`config.mk`:
```
export PLATFORM = asap7
export DESIGN_NAME = store_matcher
export DESIGN_NICKNAME = d
export VERILOG_FILES = /design/src/rtl/store_matcher.sv
export SDC_FILE = /design/constraint.sdc
export NUM_CORES = 1
export LEC_CHECK = 0
export BUFFER_PORTS_ARGS = -buffer_cell BUFx4_ASAP7_75t_R
export CORE_AREA = 2 2 6.1 6.3
export CORNER = TC
export DETAILED_ROUTE_END_ITERATION = 16
export DIE_AREA = 0 0 8.1 8.3
export PLACE_DENSITY_LB_ADDON = 0.08
export SYNTH_ARGS = -nofsm -noshare
export SYNTH_HDL_FRONTEND = slang
export SYNTH_SLANG_ARGS = --single-unit
```
`constraint.sdc`:
```
# times in ps, capacitances in fF
create_clock -name vclk -period 320
set_input_delay 16 -clock vclk [all_inputs]
set_output_delay 16 -clock vclk [all_outputs]
set_load 2 [all_outputs]
```
`src/rtl/store_matcher.sv`:
```
// store_matcher: compares one bus transfer against a single expected {address, data} entry
//   adr, dat  : observed address / write data
//   adr_hit   : address matches the entry
//   full_hit  : address and data both match
module store_matcher #(
    parameter logic [31:0] EXP_ADR = 32'h0,
    parameter logic [31:0] EXP_DAT = 32'h0
) (
    input  logic [31:0] adr,
    input  logic [31:0] dat,
    output logic        adr_hit,
    output logic        full_hit
);

    assign adr_hit  = adr == EXP_ADR;
    assign full_hit = adr_hit && dat == EXP_DAT;

endmodule

```
`asap7_excerpts/config.mk`:
```
# From asap7/config.mk (excerpt)
# The design's config.mk overrides what is set with ?=.
export DONT_USE_CELLS          = *x1p*_ASAP7* *xp*_ASAP7*
export DONT_USE_CELLS          += SDF* ICG*
export IO_PLACER_H             ?= M4
export IO_PLACER_V             ?= M5
export PLACE_DENSITY ?= 0.60
export MIN_ROUTING_LAYER       ?= M2
export MIN_CLK_ROUTING_LAYER   ?= M4
export MAX_ROUTING_LAYER       ?= M7
```
`asap7_excerpts/tech.lef`:
```
# From asap7/lef/asap7_tech_1x_201209.lef (excerpt)
LAYER M1
  TYPE ROUTING ;
  DIRECTION VERTICAL ;
  PITCH 0.036 ;
  WIDTH 0.018 ;
END M1
LAYER M2
  TYPE ROUTING ;
  DIRECTION HORIZONTAL ;
  WIDTH 0.018 ;
  PITCH 0.045 0.036 ;
END M2
LAYER M3
  TYPE ROUTING ;
  DIRECTION VERTICAL ;
  PITCH 0.036 ;
  WIDTH 0.018 ;
END M3
LAYER M4
  TYPE ROUTING ;
  DIRECTION HORIZONTAL ;
  PITCH 0.048 ;
  WIDTH 0.024 ;
END M4
LAYER M5
  TYPE ROUTING ;
  DIRECTION VERTICAL ;
  PITCH 0.048 ;
  WIDTH 0.024 ;
END M5
LAYER M6
  TYPE ROUTING ;
  DIRECTION HORIZONTAL ;
  PITCH 0.064 ;
  WIDTH 0.032 ;
END M6
LAYER M7
  TYPE ROUTING ;
  DIRECTION VERTICAL ;
  PITCH 0.064 ;
  WIDTH 0.032 ;
  TYPE ROUTING ;
  DIRECTION VERTICAL ;
END M7
# From asap7/lef/asap7sc7p5t_28_R_1x_220121a.lef (excerpt)
SITE asap7sc7p5t
  CLASS CORE ;
  SIZE 0.054 BY 0.270 ;
END asap7sc7p5t
```
`asap7_excerpts/setRC.tcl`:
```
# From asap7/setRC.tcl (excerpt)
# kohm/um and fF/um, for estimates until the routed wires are extracted.
set_layer_rc -layer M2 -resistance 4.62311E-02 -capacitance 1.84542E-01
set_layer_rc -layer M3 -resistance 3.63251E-02 -capacitance 1.53955E-01
set_layer_rc -layer M4 -resistance 2.03083E-02 -capacitance 1.89434E-01
set_layer_rc -layer M5 -resistance 1.93005E-02 -capacitance 1.71593E-01
set_layer_rc -layer M6 -resistance 1.18619E-02 -capacitance 1.76146E-01
set_layer_rc -layer M7 -resistance 1.25311E-02 -capacitance 1.47030E-01
set_wire_rc -signal -resistance 3.23151E-02 -capacitance 1.73323E-01
set_wire_rc -clock -resistance 5.13971E-02 -capacitance 1.44549E-01
```
`asap7_excerpts/cells.lib`:
```
/* An excerpt, not the whole library; the values are those that the flow read. It holds, for a
   selection of cell families, the type with the most instances after synthesis of the first run. It
   also covers part of the worst setup path after layout of the first run. Some of that path's arcs
   have their delay table, with only the index points near the path's slews and loads. Units and
   nominal conditions, the same in each file, are given once. Everything else is left out. */
/* asap7/lib/NLDM/asap7sc7p5t_INVBUF_RVT_TT_nldm_220122.lib.gz */
library (asap7sc7p5t_INVBUF_RVT_TT_nldm_211120) {
  delay_model : table_lookup;
  capacitive_load_unit (1,ff);
  leakage_power_unit : "1pW";
  time_unit : "1ps";
  voltage_unit : "1V";
  nom_temperature : 25;
  nom_voltage : 0.7;
  operating_conditions (PVT_0P7V_25C) {
    process : 1;
    temperature : 25;
    voltage : 0.7;
  }
  lu_table_template (delay_template_7x7_x1) {
    variable_1 : input_net_transition;
    variable_2 : total_output_net_capacitance;
  }
  cell (BUFx4_ASAP7_75t_R) {
    area : 0.10206;
    pin (Y) {
      direction : output;
      function : "A";
      timing () {
        related_pin : "A";
        timing_sense : positive_unate;
        timing_type : combinational;
        cell_rise (delay_template_7x7_x1) {
          index_1 ("10, 20, 40");
          index_2 ("2.88, 5.76");
          values ( \
            "25.4088, 29.4016", \
            "28.9771, 32.7854", \
            "35.6106, 39.4194" \
          );
        }
        cell_fall (delay_template_7x7_x1) {
          index_1 ("5, 10, 20");
          index_2 ("2.88, 5.76, 11.52");
          values ( \
            "26.2343, 29.8807, 35.8191", \
            "27.8941, 31.5193, 37.4587", \
            "31.4725, 35.1102, 41.0524" \
          );
        }
      }
    }
    pin (A) {
      direction : input;
      capacitance : 0.538751;
    }
  }
  cell (INVx2_ASAP7_75t_R) {
    area : 0.05832;
    leakage_power () {
      value : 102.318;
    }
    pin (Y) {
      direction : output;
      function : "!A";
    }
    pin (A) {
      direction : input;
      capacitance : 1.19281;
    }
  }
}
/* asap7/lib/NLDM/asap7sc7p5t_SIMPLE_RVT_TT_nldm_211120.lib.gz */
library (asap7sc7p5t_SIMPLE_RVT_TT_nldm_211120) {
  lu_table_template (delay_template_7x7_x1) {
    variable_1 : input_net_transition;
    variable_2 : total_output_net_capacitance;
  }
  cell (NOR2x2_ASAP7_75t_R) {
    area : 0.1458;
    leakage_power () {
      value : 164.126;
    }
    pin (Y) {
      direction : output;
      function : "(!A * !B)";
      timing () {
        related_pin : "A";
        timing_sense : negative_unate;
        timing_type : combinational;
        cell_rise (delay_template_7x7_x1) {
          index_1 ("20, 40");
          index_2 ("1.44, 2.88, 5.76");
          values ( \
            "13.3093, 16.5588, 22.3175", \
            "16.4824, 20.3832, 27.1956" \
          );
        }
      }
    }
    pin (A) {
      direction : input;
      capacitance : 1.93079;
    }
    pin (B) {
      direction : input;
      capacitance : 2.05083;
    }
  }
  cell (OR4x1_ASAP7_75t_R) {
    area : 0.10206;
    leakage_power () {
      value : 88.8269;
    }
    pin (Y) {
      direction : output;
      function : "(A) + (B) + (C) + (D)";
      timing () {
        related_pin : "D";
        timing_sense : positive_unate;
        timing_type : combinational;
        cell_fall (delay_template_7x7_x1) {
          index_1 ("5, 10, 20");
          index_2 ("0.72, 1.44, 2.88, 5.76, 11.52");
          values ( \
            "36.674, 40.7448, 47.3437, 58.3922, 78.1093", \
            "37.6846, 41.7428, 48.3407, 59.393, 79.099", \
            "39.549, 43.6281, 50.2253, 61.2706, 80.98" \
          );
        }
      }
    }
    pin (A) {
      direction : input;
      capacitance : 0.596175;
    }
    pin (B) {
      direction : input;
      capacitance : 0.551855;
    }
    pin (C) {
      direction : input;
      capacitance : 0.547777;
    }
    pin (D) {
      direction : input;
      capacitance : 0.567232;
    }
  }
  cell (OR5x1_ASAP7_75t_R) {
    area : 0.11664;
    pin (Y) {
      direction : output;
      function : "(A) + (B) + (C) + (D) + (E)";
      timing () {
        related_pin : "E";
        timing_sense : positive_unate;
        timing_type : combinational;
        cell_fall (delay_template_7x7_x1) {
          index_1 ("10, 20, 40");
          index_2 ("0.72, 1.44, 2.88");
          values ( \
            "46.5301, 51.051, 58.3369", \
            "48.4148, 52.9409, 60.2208", \
            "51.6454, 56.1852, 63.4548" \
          );
        }
      }
    }
    pin (A) {
      direction : input;
      capacitance : 0.516661;
    }
    pin (B) {
      direction : input;
      capacitance : 0.469667;
    }
    pin (C) {
      direction : input;
      capacitance : 0.468006;
    }
    pin (D) {
      direction : input;
      capacitance : 0.468636;
    }
    pin (E) {
      direction : input;
      capacitance : 0.505944;
    }
  }
}
```
Word-level counts from Yosys, hierarchy flattened
Index checks and enable logic that the tools add are counted.
{"block": "totals", "in_bits": 64, "output_inout_bits": 2, "reg_bits": 0}
{"block": "classes", "n_reduce_logical": 3}
{"cell": "32-bit zero test", "count": 2}
{"cell": "1-bit logical AND", "count": 1}

Longest topological paths before layout
Gate-level depths: netlist of the first run.
{"block": "logic_depth", "ltp_word": 2, "depth_mapped": 4}

Worst setup path before layout of the first run
Ideal clock, no wire load.
{"block": "synth_path", "path_type": "input -> output", "startpoint": "in adr[26]", "endpoint": "out full_hit", "path_stages": 4, "slack_ps": 141.0, "t_required_ps": 304.0, "arrival_ps": 163.0, "path_buffers": 0, "cell_sequence": "OR4x1 -> OR5x1 -> OR4x1 -> NOR2x2"}
{"block": "synth_via", "elab_chain_cells": 2}
{"element": "start: declaration", "line": "9", "rtl": "input logic [31:0] adr,"}
{"element": "32-bit zero test", "line": "15", "rtl": "assign adr_hit = adr == EXP_ADR;"}
{"element": "1-bit logical AND", "line": "16", "rtl": "assign full_hit = adr_hit && dat == EXP_DAT;"}
{"element": "end: declaration", "line": "12", "rtl": "output logic full_hit"}
No other way between the ends.

Final worst setup path of the first run
Same ends and word-level chain as after synthesis.

Use of the excerpt's cells after synthesis of the first run
{"cell": "OR4x1", "count": 10, "total_area_um2": 1.021}
{"cell": "OR5x1", "count": 8, "total_area_um2": 0.933}
{"cell": "NOR2x2", "count": 1, "total_area_um2": 0.146}
{"cell": "INVx2", "count": 1, "total_area_um2": 0.058}
{"cell": "total", "count": 20, "total_area_um2": 2.158}

Worst setup path after layout of the first run, arc by arc
Loads are pin plus wire capacitance. Wire resistance can move a delay away from a plain table lookup.
{"block": "layout_path_start", "path_type": "input -> output", "port_arrival_ps": 16.0}
{"cell": "BUFx4", "pins": "A to Y", "edge_in_out": "fall to fall", "input_wire_delay_ps": 0.0, "input_slew_ps": 0.1, "fanout": 1, "load_cap_fF": 0.61, "cell_delay_ps": 21.7}
{"cell": "OR4x1", "pins": "D to Y", "edge_in_out": "fall to fall", "input_wire_delay_ps": 0.0, "input_slew_ps": 9.4, "fanout": 1, "load_cap_fF": 0.65, "cell_delay_ps": 37.2}
{"cell": "OR5x1", "pins": "E to Y", "edge_in_out": "fall to fall", "input_wire_delay_ps": 0.1, "input_slew_ps": 13.3, "fanout": 1, "load_cap_fF": 0.76, "cell_delay_ps": 47.4}
{"cell": "OR4x1", "pins": "D to Y", "edge_in_out": "fall to fall", "input_wire_delay_ps": 0.1, "input_slew_ps": 16.2, "fanout": 2, "load_cap_fF": 3.24, "cell_delay_ps": 50.8}
{"cell": "NOR2x2", "pins": "A to Y", "edge_in_out": "fall to rise", "input_wire_delay_ps": 0.2, "input_slew_ps": 32.0, "fanout": 1, "load_cap_fF": 0.60, "cell_delay_ps": 13.1}
{"cell": "BUFx4", "pins": "A to Y", "edge_in_out": "rise to rise", "input_wire_delay_ps": 0.0, "input_slew_ps": 12.2, "fanout": 1, "load_cap_fF": 2.40, "cell_delay_ps": 25.4}
{"block": "layout_capture", "arrival_ps": 212.4, "t_required_ps": 304.0, "slack_ps": 91.6}

==> impl_results.md, run 1 <==
- Status: finished, final reports clean
- DR pass1 iterations: 1
- Fill cells: 100
- GR Util All Layers: under 10%
- Maximum clock frequency: approximately 4400 MHz
- Critical path type: in2out
- Non-filler cells, final: around 120
- Pwr/cell area: 2223 nW/µm²
- Die width: ~8 µm
- Most frequent cells in the layout: BUFx4 (66), OR4x1 (10), OR5x1 (8), INVx2 (1), NOR2x2 (1)
- Clock buffers: 0
- Iter 0 DRT Violations: 0
- Critical Path Start Type: primary input
- DRC: 0
- Wire per inst: approximately 2.2 µm
- Fin nets: 152
- Hold Vio Cnt, Final: 0
- Seq cells: 0
- Post-route setup TNS: 0 ps
- Post-CTS Setup Inserts: 0
- Vias in the first global route: 653
- DP Cell Count: about 120
- Worst hold path type: in2out
- CP Max Fanout: 2
- Critical Path RT: approximately 300 ps
- ANT cells: 0
- Reg area: 0 µm²
- First-pass GRT wire length: around 360 µm
- Layout cell share with drive strength beyond 1: 79.07%
- RSZ-0062 raised after global routing: no
- Worst Max-Slew Pin Slew: between 30 and 40 ps
- Final wirelength: around 250 µm
- Setup Viol. Count Final: 0
- Area Overhead vs Synth: 352.7%
- DIE AREA: between 60 and 70 µm²
- Mapped Nets: 84
- Seq/Total Area, Yosys: 0%
- Die Height: around 8.3 µm
- Syn Area/Cell: roughly 0.11 µm²
- Ys Warns: 1
- Dpl hpwl: around 250 µm
- Site Rows: 15
- Core area: approximately 16 µm²
- MaxCap Viol Count: 0
- Arr. time, crit path: 212 ps
- Largest net degree at the start of global routing: 3
- Grt ovf: 0
- Fin crit share: a little under three quarters
- Netlist cell types: 4
- Most common cell after layout, fill and taps aside: BUFx4
- Antenna Violating Nets Remaining: 0
- Max_slew headroom: approximately nine tenths
- DR vias/cell: between 4 and 5
- RePlAce Congestion: about 0.55
- Min Tclk post-route: approximately 230 ps
- Mapped cell area: between 2 and 2.5 µm²
- Crit. End Element: primary output
- Port bufs: 66
- Post-CTS resize count: 0
- Slew Limit Fails: 0
- Top Ports: 66
- DR vias: a little under 600
- Initial Util: between 10% and 20%
- Syn Inst Count: 20
- Post-CTS Hold Fix Bufs: 0
- Max VDD drop: 437.2 µV
- P_leak: 0.009487 µW
[critical path, stage by stage]
cell and delay (ps):
BUFx4 22, OR4x1 37, OR5x1 47, OR4x1 51, NOR2x2 13, BUFx4 25
[synth_stat cells]
| master | instances | area (µm²) |
|---|---|---|
| OR5x1 | 8 | 0.9331 |
| OR4x1 | 10 | 1.021 |
| NOR2x2 | 1 | 0.1458 |
| INVx2 | 1 | 0.05832 |
[final timing paths]
check	slack, ps	cells past startpoint	end	startpoint
worst max-delay path	92	6	full_hit	adr[26]
worst min-delay path	119	5	full_hit	dat[16]
[layout make-up]
type | instances | area (µm²) | area share (%)
Tap cell | 30 | 0.8748 | 8.955
Timing Repair Buffer | 66 | 6.736 | 68.96
Inverter | 1 | 0.05832 | 0.5970
Multi-Input combinational cell | 19 | 2.100 | 21.49
[metal layers]
metal | GRT usage [%] | part of all wire [%] | wire length (µm)
M2 | 5.725 | 25 | 63
M3 | 6.639 | 30 | 76
M4 | 6.479 | 27 | 69
M5 | 3.547 | 17 | 43
M6 | 0 | 0 | 0
M7 | 0 | 0 | 0
[kinds of logic after synthesis]
family | synth area share (%)
AND/OR/NAND/NOR | 97.30
buffers and inverters | 2.703
[power breakdown]
part	switching [µW]	internal (µW)
registers	0	0
clock network	0	0
logic	3.16	18.5
[stage by stage]
step	hold WS, ps	instance area (µm²)	power [µW]	worst slack, ps	utilization, %
3_5_place_dp	120.3	9.769	21.81	90.88	60.36
5_1_grt	122.9	9.769	22.40	87.64	60.36
3_3_place_gp	120.3	9.769	21.60	92.11	60.36
4_1_cts	120.7	9.769	21.82	90.53	60.36
2_1_floorplan	72.09	2.158	0.8362	141.0	-
6_report	119.4	9.769	21.71	91.58	60.36
Note: power is estimated with default switching activity, not from simulation.
==> inputs of run 2 (changes only) <==
==> constraint.sdc (replaced) <==
# times in ps, capacitances in fF
create_clock -name vclk -period 215
set_input_delay 10.75 -clock vclk [all_inputs]
set_output_delay 10.75 -clock vclk [all_outputs]
set_load 2 [all_outputs]
==> impl_results.md, run 2 (synthesis gave the netlist of run 1 again) <==
- Site Rows: 15
- Hold Vio Cnt, Final: 0
- Max VDD drop: 742.2 µV
- Hold depth: 5
- Clock group share of total power: 0%
- Layout cell share with drive strength beyond 1: roughly 79%
- Max_slew headroom: between 80% and 90%
- Post-place instance area: a little under 10 µm²
- Most common cell after layout, fill and taps aside: BUFx4
- Die width: ~8.1 µm
- MaxCap Viol Count: 0
- Core area: approximately 16 µm²
- Crit. End Element: primary output
- Wire per inst: between 2 and 2.5 µm
- Worst hold path type: in2out
- Most common cell on crit path: OR4x1
- CP cell instances: BUFx4, OR4x1, OR5x1, OR4x1, NOR2x2, BUFx4f
- Post-route setup TNS: 0 ps
- Min-delay src: dat[24]
- RePlAce Congestion: between 0.5 and 0.6
- P_leak: 0.009524 µW
- Critical Path Start Type: primary input
- Largest net degree at the start of global routing: 3
- Worst Max-Slew Pin Slew: between 30 and 40 ps
- Status: finished, final reports clean
- Grt ovf: 0
- Area Overhead vs Synth: 353.3%
- Most frequent cells in the layout: BUFx4 (65), OR4x1 (10), OR5x1 (8)
- DR vias: around 570
- CP max stage cell: OR5x1
- Worst hold slack: 105.3 ps
- Area of the multi-input gates: ~2.1 µm²
- ANT cells: 0
- Slew Limit Fails: 0
- DR vias/cell: 4.879
- Part of the power in registers: 0%
- Dpl hpwl: between 200 and 300 µm
- Final instance area: 9.783 µm²
- GR Util All Layers: ~4.4%
- RSZ-0062 raised after global routing: no
- DRC: 0
- Top Ports: 66
- Arr. time, crit path: between 150 and 200 ps
- Antenna Violating Nets Remaining: 0
- Setup Viol. Count Final: 0
- Fin nets: between 150 and 200
- Fill cells: a little over 80
- Reg area: 0 µm²
- DR pass1 iterations: 2
- Min Tclk post-route: between 200 and 250 ps
- Fin crit share: a little over nine tenths
- Post-CTS Hold Fix Bufs: 0
- Maximum clock frequency: 4841 MHz
- Die Height: just over 8 µm
- Pre-CTS WS: -3.203 ps
- DIE AREA: a little under 70 µm²
- Port bufs: 66
- P_int: about 28 µW
- Initial Util: between 10% and 20%
- Total design power: 32.33 µW
- Clock buffers: 0
- Pwr/cell area: approximately 3300 nW/µm²
- Psw: approximately 4.7 µW
- Switching share of power: around 15%
- Final Worst Setup Slack: between 8 and 9 ps
- Seq cells: 0
- Worst Hold End: full_hit
- CP Max Fanout: 1
- Slowest Stage Delay on Critical Path: 48 ps
- Critical path type: in2out
- Post-CTS Setup Inserts: 0
- Final wirelength: between 200 and 250 µm
- First-pass GRT wire length: between 300 and 400 µm
- Iter 0 DRT Violations: 4
- Power share of the combinational group: 100.0%
- Vias in the first global route: ~650
- Critical Path RT: around 200 ps
[run 2: cell count changes in the layout (fill, tap and decap cells not counted)]
| cell | before | now |
|---|---|---|
| BUFx4 | 66 | 65 |
| BUFx4f | 0 | 1 |
[run 2: worst max-delay path by stage]
stage               startpoint  endpoint  slack (ps)  cells after the start
global placement       adr[27]  full_hit          -2                      6
global route            dat[5]  full_hit           3                      6
finish                 dat[26]  full_hit           8                      6
detailed placement     adr[26]  full_hit          -3                      6
floorplan              adr[26]  full_hit          46                      4
CTS                     adr[9]   adr_hit           1                      6
[run 2: stage by stage]
step | cells | utilization (%)
floorplan | 20 | -
global placement | 116 | 60.36
detailed placement | 116 | 60.36
CTS | 116 | 60.45
global route | 116 | 60.45
finish | 116 | 60.45
[run 2: cell type report]
| class | instances | area share [%] |
|---|---|---|
| inverters | 1 | 0.5961 |
| multi-input cells | 19 | 21.46 |
| well taps | 30 | 8.942 |
| repair buffers | 66 | 69.00 |
[run 2: power groups by stage]
stage          clock network (µW)  registers (µW)  logic (µW)
2_1_floorplan                   0               0        1.24
3_5_place_dp                    0               0        32.5
3_3_place_gp                    0               0        32.1
5_1_grt                         0               0        33.3
4_1_cts                         0               0        32.5
6_report                        0               0        32.3
[run 2: critical path: cells and delay by family]
kind	cells	cell delay (ps)
AND/OR/NAND/NOR	4	143
buffers and inverters	2	41
[run 2: layer usage]
layer  routed length (µm)  GRT usage, %  vias to the layer above
M4                     69         6.479                       29
M5                     40         3.111                        0
M6                      0             0                        0
M7                      0             0                        -
M3                     76         7.196                       78
M1                      -             -                      235
M2                     61         5.518                      224
[run 2: repair_timing]
| item | CTS | global route |
|---|---|---|
| setup endpoints to repair | 2 | 1 |
| resized for setup | 1 | 0 |
| pin swaps | 4 | 3 |
